==> src/rtl/controle_desvio.sv <==
// Branch/jump control sequencer: decodes one instruction per handshake and drives the next-PC selector.
// Optional BRANCH_STATS_EN adds saturating branch / taken-branch counters.
module controle_desvio #(
    parameter int unsigned FLAG_TIMEOUT = 15
`ifdef BRANCH_STATS_EN
    ,
    parameter int unsigned CNT_W = 16
`endif
) (
    input  logic        clk,
    input  logic        rst,
    input  logic [31:0] instr,
    input  logic        instr_valid,
    output logic        instr_ready,
    input  logic        alu_valid,
    input  logic        zero,
    input  logic        neg,
    output logic        PCSrc,
    output logic [2:0]  Tipo_Branch,
    output logic [31:0] imed,
    output logic        pc_we,
    output logic        illegal,
    output logic        timeout
`ifdef BRANCH_STATS_EN
    ,
    output logic [CNT_W-1:0] n_desvios,
    output logic [CNT_W-1:0] n_tomados
`endif
);

    localparam int unsigned TMO_W = 8;
    localparam logic [TMO_W-1:0] TMO_LAST = TMO_W'(FLAG_TIMEOUT - 1);

    localparam logic [6:0] OP_BRANCH = 7'b1100011;
    localparam logic [6:0] OP_JAL    = 7'b1101111;
    localparam logic [6:0] OP_JALR   = 7'b1100111;

    typedef enum logic [1:0] {IDLE, DECODE, WAIT_FLAGS, COMMIT} state_t;

    state_t            state_q, state_d;
    logic [31:0]       instr_q, instr_d;
    logic [TMO_W-1:0]  cnt_q, cnt_d;
    logic              pcsrc_d, pc_we_d, illegal_d, timeout_d, ready_d;
    logic [2:0]        tipo_d;
    logic [31:0]       imed_d;

    // Word offsets: byte offset sign-extended, then arithmetic shift by 2
    logic signed [12:0] b_off;
    logic signed [20:0] j_off;
    logic [31:0]        b_imm, j_imm;

    assign b_off = {instr_q[31], instr_q[7], instr_q[30:25], instr_q[11:8], 1'b0};
    assign j_off = {instr_q[31], instr_q[19:12], instr_q[20], instr_q[30:21], 1'b0};
    assign b_imm = 32'(b_off >>> 2);
    assign j_imm = 32'(j_off >>> 2);

    always_ff @(posedge clk) begin
        if (rst) begin
            state_q     <= IDLE;
            instr_q     <= '0;
            cnt_q       <= '0;
            PCSrc       <= 1'b0;
            Tipo_Branch <= 3'd0;
            imed        <= '0;
            pc_we       <= 1'b0;
            illegal     <= 1'b0;
            timeout     <= 1'b0;
            instr_ready <= 1'b1;
        end else begin
            state_q     <= state_d;
            instr_q     <= instr_d;
            cnt_q       <= cnt_d;
            PCSrc       <= pcsrc_d;
            Tipo_Branch <= tipo_d;
            imed        <= imed_d;
            pc_we       <= pc_we_d;
            illegal     <= illegal_d;
            timeout     <= timeout_d;
            instr_ready <= ready_d;
        end
    end

    always_comb begin
        state_d   = state_q;
        instr_d   = instr_q;
        cnt_d     = cnt_q;
        pcsrc_d   = PCSrc;
        tipo_d    = Tipo_Branch;
        imed_d    = imed;
        illegal_d = 1'b0;
        timeout_d = 1'b0;
        pc_we_d   = 1'b0;
        ready_d   = 1'b0;

        unique case (state_q)
            IDLE: begin
                if (instr_valid) begin
                    instr_d = instr;
                    state_d = DECODE;
                end
            end
            DECODE: begin
                cnt_d   = '0;
                state_d = COMMIT;
                pcsrc_d = 1'b0;
                tipo_d  = 3'd0;
                imed_d  = '0;
                unique case (instr_q[6:0])
                    OP_BRANCH: begin
                        imed_d  = b_imm;
                        state_d = WAIT_FLAGS;
                        unique case (instr_q[14:12])
                            3'b000:  tipo_d = 3'd1;
                            3'b001:  tipo_d = 3'd2;
                            3'b100:  tipo_d = 3'd3;
                            3'b101:  tipo_d = 3'd4;
                            default: begin
                                illegal_d = 1'b1;
                                imed_d    = '0;
                                state_d   = COMMIT;
                            end
                        endcase
                    end
                    OP_JAL: begin
                        tipo_d  = 3'd6;
                        imed_d  = j_imm;
                        pcsrc_d = 1'b1;
                    end
                    OP_JALR: begin
                        tipo_d  = 3'd7;
                        pcsrc_d = 1'b1;
                    end
                    default: ;
                endcase
            end
            WAIT_FLAGS: begin
                // alu_valid takes priority over the terminal count
                if (alu_valid) begin
                    pcsrc_d = 1'b1;
                    state_d = COMMIT;
                end else if (cnt_q == TMO_LAST) begin
                    timeout_d = 1'b1;
                    pcsrc_d   = 1'b0;
                    state_d   = COMMIT;
                end else begin
                    cnt_d = TMO_W'(cnt_q + 1'b1);
                end
            end
            COMMIT: state_d = IDLE;
            default: state_d = IDLE;
        endcase

        pc_we_d = (state_d == COMMIT) && (state_q != COMMIT);
        ready_d = (state_d == IDLE);
    end

`ifdef BRANCH_STATS_EN
    localparam logic [CNT_W-1:0] CNT_MAX = {CNT_W{1'b1}};

    logic is_cond, taken;

    always_comb begin
        is_cond = (Tipo_Branch >= 3'd1) && (Tipo_Branch <= 3'd4);
        taken   = 1'b0;
        unique case (Tipo_Branch)
            3'd1:    taken = zero;
            3'd2:    taken = !zero;
            3'd3:    taken = neg;
            3'd4:    taken = zero || !neg;
            default: taken = 1'b0;
        endcase
        // A timed-out branch is forced not-taken and reaches COMMIT with PCSrc low
        taken = taken && PCSrc && is_cond;
    end

    always_ff @(posedge clk) begin
        if (rst) begin
            n_desvios <= '0;
            n_tomados <= '0;
        end else if (state_q == COMMIT && is_cond) begin
            if (n_desvios != CNT_MAX) n_desvios <= CNT_W'(n_desvios + 1'b1);
            if (taken && n_tomados != CNT_MAX) n_tomados <= CNT_W'(n_tomados + 1'b1);
        end
    end
`else
    logic flags_unused;
    assign flags_unused = ^{zero, neg};
`endif

endmodule
==> config.mk <==
export PLATFORM = asap7
export DESIGN_NAME = controle_desvio
export DESIGN_NICKNAME = d
export VERILOG_FILES = /design/src/rtl/controle_desvio.sv
export SDC_FILE = /design/constraint.sdc
export NUM_CORES = 1
export LEC_CHECK = 0
export ABC_AREA = 1
export BUFFER_PORTS_ARGS = -buffer_cell BUFx2_ASAP7_75t_R
export CORE_MARGIN = 1
export CORE_UTILIZATION = 55
export CORNER = TC
export CTS_CLUSTER_SIZE = 14
export DETAILED_ROUTE_END_ITERATION = 12
export PLACE_DENSITY_LB_ADDON = 0.25
export SLEW_MARGIN = 20
export SYNTH_ARGS = -nofsm -noshare
export SYNTH_HDL_FRONTEND = slang
export SYNTH_SLANG_ARGS = --single-unit
==> constraint.sdc <==
# times in ps, capacitances in fF
create_clock -name clk -period 310 [get_ports clk]
set_clock_uncertainty 10 [all_clocks]
set_input_delay 46.5 -clock clk [delete_from_list [all_inputs] [get_ports clk]]
set_output_delay 46.5 -clock clk [all_outputs]
set_load 1 [all_outputs]
== Yosys cells after proc, flatten, opt, wreduce, memory -nomap -nowiden ==
Index checks and enable logic that the tools add are counted.

* Flip-flop bits (word level): 82
* Input port bits: 38

* Equality and inequality tests: 15
* Add/sub/neg operators: 1
* Reductions and logical operators: 12
* Multiplexer cells: 19
* Bitwise operators: 3

{| class="wikitable"
|+ Operators by type and width
! kind !! number
|-
| $pmux W32 S2 || 1
|-
| $mux W32 || 1
|-
| $eq A7 B7 Y1 const B || 3
|-
| $mux W8 || 2
|-
| $pmux W8 S2 || 1
|-
| $pmux W3 S4 || 1
|-
| $pmux W3 S3 || 1
|-
| $add A8 B1 Y8 const B || 1
|-
| $eq A8 B4 Y1 const B || 1
|-
| $pmux W2 S4 || 1
|-
| $mux W1 || 7
|-
| $eq A2 B2 Y1 const B || 3
|-
| $eq A3 B3 Y1 const B || 2
|-
| $mux W2 || 3
|-
| $ne A2 B2 Y1 const B || 3
|-
| $reduce_or A3 Y1 || 2
|-
| $logic_not A2 Y1 || 2
|-
| $reduce_and A2 Y1 || 2
|-
| $reduce_or A4 Y1 || 1
|-
| $eq A3 B1 Y1 const B || 1
|-
| $logic_not A3 Y1 || 1
|-
| $ne A3 B3 Y1 const B || 1
|-
| $not A1 Y1 || 3
|-
| $reduce_and A3 Y1 || 1
|-
| 5 further kinds || 5
|}

== Longest topological paths before layout ==
Gate-level depths: netlist (run 1).

* Depth in word-level cells: 7
* Gate-level depth with buffers: 8
* Gate-level depth less buffers: 7

== Worst setup path after synthesis (run 1) ==
No wires, ideal clock.

* Kind: register to register
* From: register cnt_q[0]
* To: register cnt_q[7]
* Buffers on the path: 0
* Arrival: 203.9 ps
* Path slack: 74.7 ps
* Cell stages (with the launch flop): 7
* Data required time: 278.5 ps
* Cell sequence: DFFHQNx1 -> NOR2x1 -> NAND3x1 -> NOR3x1 -> INVx1 -> OAI21x1 -> AOI21x1

* Longest elaborated chain between the ends: 4
* Elaborated cells between the ends (all ways): 7
* Classes of those cells: add/sub (1); eq/ne (2); mux (3); reduce/logical (1)

{| class="wikitable"
|+ RTL lines
! element !! RTL line !! RTL
|-
| start: declaration || 42 || <nowiki>logic [TMO_W-1:0] cnt_q, cnt_d;</nowiki>
|-
| start signal: assignment || 72 || <nowiki>cnt_q <= cnt_d;</nowiki>
|-
| $add A8 B1 Y8 || 146 || <nowiki>cnt_d = TMO_W'(cnt_q + 1'b1);</nowiki>
|-
| $mux W8 || 141 || <nowiki>end else if (cnt_q == TMO_LAST) begin</nowiki>
|-
| $mux W8 || 138 || <nowiki>if (alu_valid) begin</nowiki>
|-
| $pmux W8 S2 || 95 || <nowiki>unique case (state_q)</nowiki>
|}

Parallel ways exist; a longest one is shown, timed or not. The select of a mux whose other input is x is not followed.
A chain may end at the register's enable or synchronous reset.

== Final worst setup path (run 1) ==
* From: register state_q[1]
* To: register cnt_q[4]

* Longest elaborated chain between the ends: 3
* Elaborated cells between the ends (all ways): 7
* Classes of those cells: eq/ne (4); mux (1); reduce/logical (2)

{| class="wikitable"
|+ RTL lines
! element !! RTL line !! RTL
|-
| start: declaration || 40 || <nowiki>state_t state_q, state_d;</nowiki>
|-
| start signal: assignment || 70 || <nowiki>state_q <= state_d;</nowiki>
|-
| $eq A2 B2 Y1 or $eq A2 B1 Y1 (tied branches) || 95 ||
|-
| $ne A2 B2 Y1 (no line) or $reduce_bool A2 Y1 (tied branches) || n/a ||
|-
| $reduce_and A3 Y1 (no line) || n/a ||
|}

Parallel ways exist; a longest one is shown, timed or not.

==> results of run 1 <==
[worst paths after layout]
path | from | endpoint | slack, ps | cells after the start
worst min-delay path | instr[17] | instr_q[17] | 5 | 3
worst max register to register | state_q[1] | cnt_q[4] | 42 | 6
worst max-delay path | state_q[1] | cnt_q[4] | 42 | 6
worst min register to register | instr_q[24] | imed[2] | 54 | 3
[flip-flops by register name (all words and copies together) (netlist names)]
name,cells
Tipo_Branch,3
PCSrc,1
state_q,2
pc_we,1
instr_q,30
imed,19
illegal,1
cnt_q,8
instr_ready,1
timeout,1
[synthesized netlist by cell type]
library cell	n	share of area
OA211x2	4	0.0097
OR3x1	3	0.0055
NOR3x1	2	0.0067
INVx3	2	0.0030
BUFx6f	1	0.0030
BUFx3	5	0.0091
AND3x1	11	0.020
AND5x1	1	0.0024
OR4x1	1	0.0021
NAND2x2	2	0.0061
AO21x1	28	0.051
NOR2x1	22	0.040
INVx1	65	0.059
AND2x2	4	0.0073
AOI21x1	35	0.085
BUFx2	28	0.043
OA21x2	58	0.12
OAI21x1	13	0.032
NAND2x1	25	0.046
NOR2x2	4	0.012
NAND3x1	4	0.013
DFFHQNx1	67	0.41
AND4x1	2	0.0043
INVx2	5	0.0061
AOI22x1	1	0.0030
[worst max-delay path, cell delays in order (launching register included)]
cell and delay [ps]:
DFFHQNx1 71, INVx2 20, NOR2x2 22, INVx2 40, OAI21x1 44, AO21x1 35, NOR2x1 12
[final cells by class]
type,instances,area (um^2)
flip-flops and latches,67,19.5
repair buffers,112,8.34
well taps,68,1.98
inverters,72,3.28
clock buffers,14,1.65
fillers,466,27.8
clock inverters,2,0.146
multi-input cells,220,22.5
[through the flow]
stage                     total power, mW  hold slack (ps)
after global routing                0.665           0.0812
after CTS                           0.648             3.94
after global placement              0.462             56.0
after detailed placement            0.463             56.3
after floorplan                     0.437             45.7
final                               0.646             5.30
[placed cells by master (no fill, tap or decap), types with 2 or more instances in the layout]
| cell | Yosys | routed |
|---|---|---|
| BUFx2 | 28 | 115 |
| OAI21x1 | 13 | 13 |
| AND2x2 | 4 | 4 |
| INVx2 | 5 | 5 |
| BUFx3 | 5 | 7 |
| AOI21x1 | 35 | 35 |
| NOR3x1 | 2 | 2 |
| AND4x1 | 2 | 2 |
| AND3x1 | 11 | 11 |
| NOR2x2 | 4 | 4 |
| OA211x2 | 4 | 4 |
| AO21x1 | 28 | 28 |
| NAND2x1 | 25 | 25 |
| NAND2x2 | 2 | 2 |
| NOR2x1 | 22 | 22 |
| BUFx10 | 0 | 2 |
| NAND3x1 | 4 | 4 |
| INVx3 | 2 | 4 |
| OA21x2 | 58 | 58 |
| DFFHQNx1 | 67 | 67 |
| OR3x1 | 3 | 3 |
| INVx1 | 65 | 65 |
[routing by layer]
layer  routed length, um  part of all wire  global-route usage
M2                   326              0.39               0.183
M3                   395              0.47               0.165
M4                    82             0.098              0.0328
M5                    33             0.039              0.0326
M6                     0                 0                   0
M7                     0                 0                   0
[cells by family after synthesis]
family                 count (synthesis)  share of synthesized area
AO/OA/AOI/OAI                        139                      0.304
AND/OR/NAND/NOR                       81                      0.166
buffers and inverters                106                      0.123
flip-flops                            67                      0.407
[power by group]
group          total (mW)  switching (mW)  internal, mW
registers           0.309          0.0146         0.294
logic               0.149          0.0805        0.0687
clock network       0.188          0.0915        0.0966
==> impl_metrics.toml, run 1 <==
[outcome]
status = "complete, no violations"

[final_layout]
antennaDiodeCount = 0
layout.nets = 520
final_core_util = 0.674
drive_gt1_frac = 0.425
design_area_um2 = 57.5
syn2layout_area_growth_pct = 19.8
final_cells = 555

[setup_path]
worstPathRequired_ps = 350
cp_max_fo = 13
path_class = "reg2reg"
end_kind = "flip-flop"
crit_arrival_ps = 309
start_kind = "flip-flop"

[grt]
grt_overflow = 0
grt_use_total = 0.0844
grt_max_degree = 36
grt_pass1_vias = 3228
grt_pass1_wl_um = 1390

[placed_design]
io_buffers = 73
gp_congestion = 0.535
dp_cells = 508
placed_cell_area_um2 = 53.4
hpwl_um = 606
dp_slack_ps = 45.5

[yosys]
synth-seq-cells = 67
syn_inst = 393
synth_cell_types = 25
yosysWarnings = 1
synth_area_um2 = 48.0
syn_area_per_cell_um2 = 0.122
synth_nets = 431
yosysSeqAreaShare = 0.407

[clocking]
cts.hold.buffers_added = 31
path_clk_slew_ps = 37
clockBufferDepth = 2
h-tree-depth = 3
cts_tree = "done"
cts_buffers = 9
clockRootBuffer = "BUFx2"
cts_resized = 0
cts_setup_buffers = 0
clk_latency_ps = 63
cts.sinks = 67

[routing]
drt_iter0_markers = 84
drc_errors = 0
vias = 3337
vias_per_cell = 6.01
drt_wl_total_um = 838
wl_per_cell_um = 1.51
ant_nets = 0
dr.pass1.iters = 4

[sta]
finalSetupTns_ps = 0
fin_crit_ps = 268
fin_crit_sh = 0.866
timing.final.ws_setup_ps = 41.6
setup_viol = 0
finalHoldViolCount = 0
fmax_mhz = 3730
relSlewSlack = 0.691
drv_slew = 0
rsz0062_at_grt = "false"
tightest_slew_ps = 98.9

[floorplanning]
dieHeight_um = 11.3
dieArea_um2 = 129
num_rows = 34
initial_core_util = 0.563
fp.dieW_um = 11.3
core_area_um2 = 85.3
ios = 78

[power_and_ir_drop]
peakVddDrop_v = 0.00362
power.density_nw_per_um2 = 11200
leakage_nw = 51.1

[min_path]
hold_path.class = "in2reg"

[job]
maxCapViolCount = 0
Power figures use the tool's default switching activity.
==> run 2, diff against run 1 <==
--- a/config.mk
+++ b/config.mk
@@ -12,7 +12,7 @@
 export CORNER = TC
 export CTS_CLUSTER_SIZE = 14
 export DETAILED_ROUTE_END_ITERATION = 12
-export PLACE_DENSITY_LB_ADDON = 0.25
+export PLACE_DENSITY = 0.84
 export SLEW_MARGIN = 20
 export SYNTH_ARGS = -nofsm -noshare
 export SYNTH_HDL_FRONTEND = slang
==> impl_metrics.toml, run 2 (synthesis gave the netlist of run 1 again) <==
[grt]
grt_pass1_wl_um = 1400
grt_overflow = 0
grt-busiest-layer = "M2"
grt_pass1_vias = 3296
grt_max_degree = 38
grt_use_total = 0.0848
use_m4 = 0.0373
use_m3 = 0.164
use_m2 = 0.183

[final_layout]
design_area_um2 = 57.5
mostFrequentLayoutCells = "BUFx2 (116), DFFHQNx1 (67), INVx1 (65)"
multiInputGateArea_um2 = 22.5
final_common_cell = "BUFx2"
reg.largest.list = "instr_q: 30 flops, imed: 19 flops, cnt_q: 8 flops"
layout.nets = 521
regArea_um2 = 19.5
fill_cells = 437
antennaDiodeCount = 0
drive_gt1_frac = 0.426
final_core_util = 0.674
top_register = "instr_q"
syn2layout_area_growth_pct = 19.8
largest_register_ffs = 30
final_cells = 556

[setup_path]
crit_arrival_ps = 306
r2r_cells = 6
r2r-end = "cnt_q[6]"
r2r_slack_ps = 43
end_kind = "flip-flop"
path_class = "reg2reg"
worstPathRequired_ps = 349
cpMostUsedCell = "INVx2"
cp_num_buf_inv = 2
cp_max_fo = 11
crit_cells = 6
crit_family = "compound AO/OA/AOI/OAI gates"
reg2reg_from = "state_q[1]"
start_kind = "flip-flop"
cp_slowest_cell = "DFFHQNx1"
startpoint = "state_q[1]"
crit_end = "cnt_q[6]"
path_cells = "INVx2, NOR2x2, INVx2, OAI21x1, AO21x1, NOR2x1"
slowest_delay_ps = 74

[sta]
tightest_slew_ps = 102
fmax_mhz = 3740
drv_slew = 0
setup_viol = 0
fin_crit_ps = 267
finalHoldViolCount = 0
relSlewSlack = 0.682
finalSetupTns_ps = 0
fin_crit_sh = 0.862
rsz0062_at_grt = "false"

[clocking]
cts.sinks = 67
cts_tree = "done"
path_clk_slew_ps = 37
clk_latency_ps = 63
clockBufferDepth = 2
cts_setup_buffers = 0
clockRootBuffer = "BUFx2"
cts_buffers = 9
h-tree-depth = 3

[floorplanning]
ios = 78
dieArea_um2 = 129
fp.dieW_um = 11.3
initial_core_util = 0.563
dieHeight_um = 11.3
num_rows = 34
core_area_um2 = 85.3

[routing]
ant_nets = 0
drt_wl_total_um = 838
vias = 3403
dr.pass1.iters = 3
drt_iter0_markers = 35
vias_per_cell = 6.12
drc_errors = 0
wl_per_cell_um = 1.51

[power_and_ir_drop]
peakVddDrop_v = 0.00337
leakage_nw = 51.0
power.density_nw_per_um2 = 11200

[placed_design]
dp_cells = 508
hpwl_um = 609
gp_congestion = 0.535
io_buffers = 73
placed_cell_area_um2 = 53.3

[job]
maxCapViolCount = 0

[outcome]
status = "complete, no violations"

[min_path]
hold_path.class = "in2reg"
[run 2: cell types whose count changed in the layout (fill, tap and decap cells not counted), sizes merged]
cell | before | now
BUF | 126 | 127
[run 2: repair_timing]
action,4_1_cts,5_1_grt
hold buffers,29,3
gates resized for setup,0,0
endpoints found under the hold margin,35,3
[run 2: worst min path at each step]
stage / cells past startpoint / start / endpoint
3_3_place_gp: 2 / imed[30] / imed[30]
5_1_grt: 3 / instr[16] / instr_q[16]
2_1_floorplan: 2 / alu_valid / PCSrc
3_5_place_dp: 2 / imed[5] / imed[5]
4_1_cts: 2 / instr[6] / instr_q[6]
6_report: 3 / instr[30] / instr_q[30]
[run 2: worst reg2reg max path, stage delays in order, from the launching register on]
cell and delay, ps:
DFFHQNx1 74, INVx2 21, NOR2x2 22, INVx2 38, OAI21x1 43, AO21x1 36
NOR2x1 11
[run 2: power by group]
part	internal (mW)	switching, mW	total, mW	leakage, nW
sequential	0.294	0.0148	0.309	15.0
clock	0.0966	0.0908	0.187	2.23
combinational	0.0687	0.0809	0.150	33.8
total	0.459	0.187	0.646	51.0
[run 2: area by class of cell]
type | count | share of cell area
Multi-Input combinational cell | 220 | 0.392
Sequential cell | 67 | 0.340
Timing Repair Buffer | 113 | 0.145
Inverter | 72 | 0.0571
Tap cell | 68 | 0.0345
Clock buffer | 14 | 0.0287
Clock inverter | 2 | 0.00254
[run 2: per-stage QoR]
| step | hold slack, ps | setup WS (ps) | power [mW] |
|---|---|---|---|
| global route | 0.634 | 34.8 | 0.664 |
| CTS | 0.203 | 45.6 | 0.647 |
| global placement | 56.0 | 50.9 | 0.461 |
| detailed placement | 56.3 | 49.5 | 0.463 |
| floorplan | 45.7 | 74.7 | 0.437 |
| finish | 6.30 | 42.8 | 0.646 |
[run 2: per-layer routing]
| layer | vias up | routed length, um | share of wire |
|---|---|---|---|
| M1 | 1429 | - | - |
| M2 | 1762 | 313 | 0.37 |
| M3 | 171 | 394 | 0.47 |
| M4 | 41 | 95 | 0.11 |
| M5 | 0 | 35 | 0.042 |
| M6 | 0 | 0 | 0 |
| M7 | - | 0 | 0 |
==> run 3, diff against run 2 <==
--- a/config.mk
+++ b/config.mk
@@ -7,12 +7,13 @@
 export LEC_CHECK = 0
 export ABC_AREA = 1
 export BUFFER_PORTS_ARGS = -buffer_cell BUFx2_ASAP7_75t_R
+export CELL_PAD_IN_SITES_DETAIL_PLACEMENT = 0
+export CELL_PAD_IN_SITES_GLOBAL_PLACEMENT = 1
 export CORE_MARGIN = 1
-export CORE_UTILIZATION = 55
+export CORE_UTILIZATION = 43
 export CORNER = TC
-export CTS_CLUSTER_SIZE = 14
 export DETAILED_ROUTE_END_ITERATION = 12
-export PLACE_DENSITY = 0.84
+export PLACE_DENSITY = 0.85
 export SLEW_MARGIN = 20
 export SYNTH_ARGS = -nofsm -noshare
 export SYNTH_HDL_FRONTEND = slang
==> impl_metrics.toml, run 3 (synthesis gave the netlist of run 1 again) <==
[clocking]
clk_latency_ps = 64
cts_buffers = 9
h-tree-depth = 3
cts_resized = 0
cts.sinks = 67
clockRootBuffer = "BUFx2"
path_clk_slew_ps = 35
cts_tree = "done"
clockBufferDepth = 2

[sta]
finalHoldViolCount = 0
tightest_slew_ps = 102
drv_slew = 0
setup_viol = 0
finalSetupTns_ps = 0
fin_crit_sh = 0.847
relSlewSlack = 0.681
fmax_mhz = 3810
timing.final.ws_setup_ps = 47.4
rsz0062_at_grt = "false"
fin_crit_ps = 263

[job]
maxCapViolCount = 0

[placed_design]
dp_cells = 517
hpwl_um = 629
io_buffers = 73
dp_slack_ps = 51.5
gp_congestion = 0.526

[min_path]
hold_path.class = "in2reg"

[routing]
ant_nets = 0
drt_wl_total_um = 875
drt_iter0_markers = 44
vias = 3374
dr.pass1.iters = 4
drc_errors = 0
vias_per_cell = 5.94
wl_per_cell_um = 1.54

[grt]
grt_max_degree = 36
grt_pass1_vias = 3302
grt_pass1_wl_um = 1500
grt_use_total = 0.0708
grt_overflow = 0

[setup_path]
cp_max_fo = 5
crit_arrival_ps = 300
cp_num_buf_inv = 1
cp_slowest_cell = "DFFHQNx1"
crit_family = "simple AND/OR/NAND/NOR gates"
worstPathRequired_ps = 348
slowest_delay_ps = 77
end_kind = "flip-flop"
start_kind = "flip-flop"
path_cells = "NOR2x1, NAND3x1, NOR3x1, INVx1, OAI21x1, AOI21x1"
path_class = "reg2reg"

[final_layout]
top_register = "instr_q"
largest_register_ffs = 30
syn2layout_area_growth_pct = 20.9
final_core_util = 0.537
fill_cells = 577
final_common_cell = "BUFx2"
antennaDiodeCount = 0
layout.nets = 526
mostFrequentLayoutCells = "BUFx2 (119), DFFHQNx1 (67), INVx1 (65)"
reg.largest.list = "instr_q: 30 flops, imed: 19 flops, cnt_q: 8 flops"
drive_gt1_frac = 0.431
final_cells = 568

[floorplanning]
initial_core_util = 0.444
dieHeight_um = 12.6
num_rows = 38
fp.dieW_um = 12.6
core_area_um2 = 108
ios = 78
dieArea_um2 = 158

[power_and_ir_drop]
power.density_nw_per_um2 = 11000
peakVddDrop_v = 0.00359
leakage_nw = 51.4

[outcome]
status = "complete, no violations"
[run 3: changes by cell type in the layout (fill, tap and decap cells not counted)]
cell / previous run / this run
BUFx10: 2 / 1
BUFx2: 116 / 119
BUFx4f: 0 / 1
BUFx6f: 0 / 1
INVx3: 4 / 3
INVx5: 0 / 1
[run 3: cell type report]
cell class	count	area, um^2	share of cell area
clock inverter	2	0.175	0.00302
inverter	72	3.28	0.0565
clock buffer	13	1.49	0.0256
timing repair buffer	118	8.79	0.152
tap	76	2.22	0.0382
multi-input combinational	220	22.5	0.388
sequential	67	19.5	0.337
[run 3: worst paths after layout]
check              start  slack (ps)          end  cells past startpoint
max             cnt_q[0]          47     cnt_q[7]                      6
min            instr[16]           6  instr_q[16]                      3
max reg2reg     cnt_q[0]          47     cnt_q[7]                      6
min reg2reg  instr_q[19]          53     imed[17]                      3
[run 3: repair_timing]
item	in CTS	in global routing
setup buffers	0	0
hold buffers	31	5
hold endpoints to repair	31	5
[run 3: stage by stage]
stage	power (mW)	cell area (um^2)	hold slack [ps]
finish	0.640	58.0	6.47
global route	0.661	58.0	0.0729
CTS	0.642	57.6	3.23
detailed placement	0.465	53.7	56.4
global placement	0.463	53.7	56.2
floorplan	0.437	48.0	45.7
[run 3: worst min-delay path: stages]
cell and delay, ps:
BUFx2 15, BUFx2 17, OA21x2 22
[run 3: report_power, final]
| part | internal [mW] | switching (mW) |
|---|---|---|
| Sequential | 0.294 | 0.0145 |
| Clock | 0.0867 | 0.0925 |
| Combinational | 0.0701 | 0.0818 |
[run 3: layer usage]
metal  part of all wire  up-vias  routed length (um)  GRT usage
M7                    0        -                   0          0
M6                    0        0                   0          0
M2                 0.41     1732                 357      0.164
M1                    -     1438                   -          -
M5                0.045        0                  39     0.0346
M3                 0.46      163                 400      0.127
M4                0.088       41                  77     0.0239
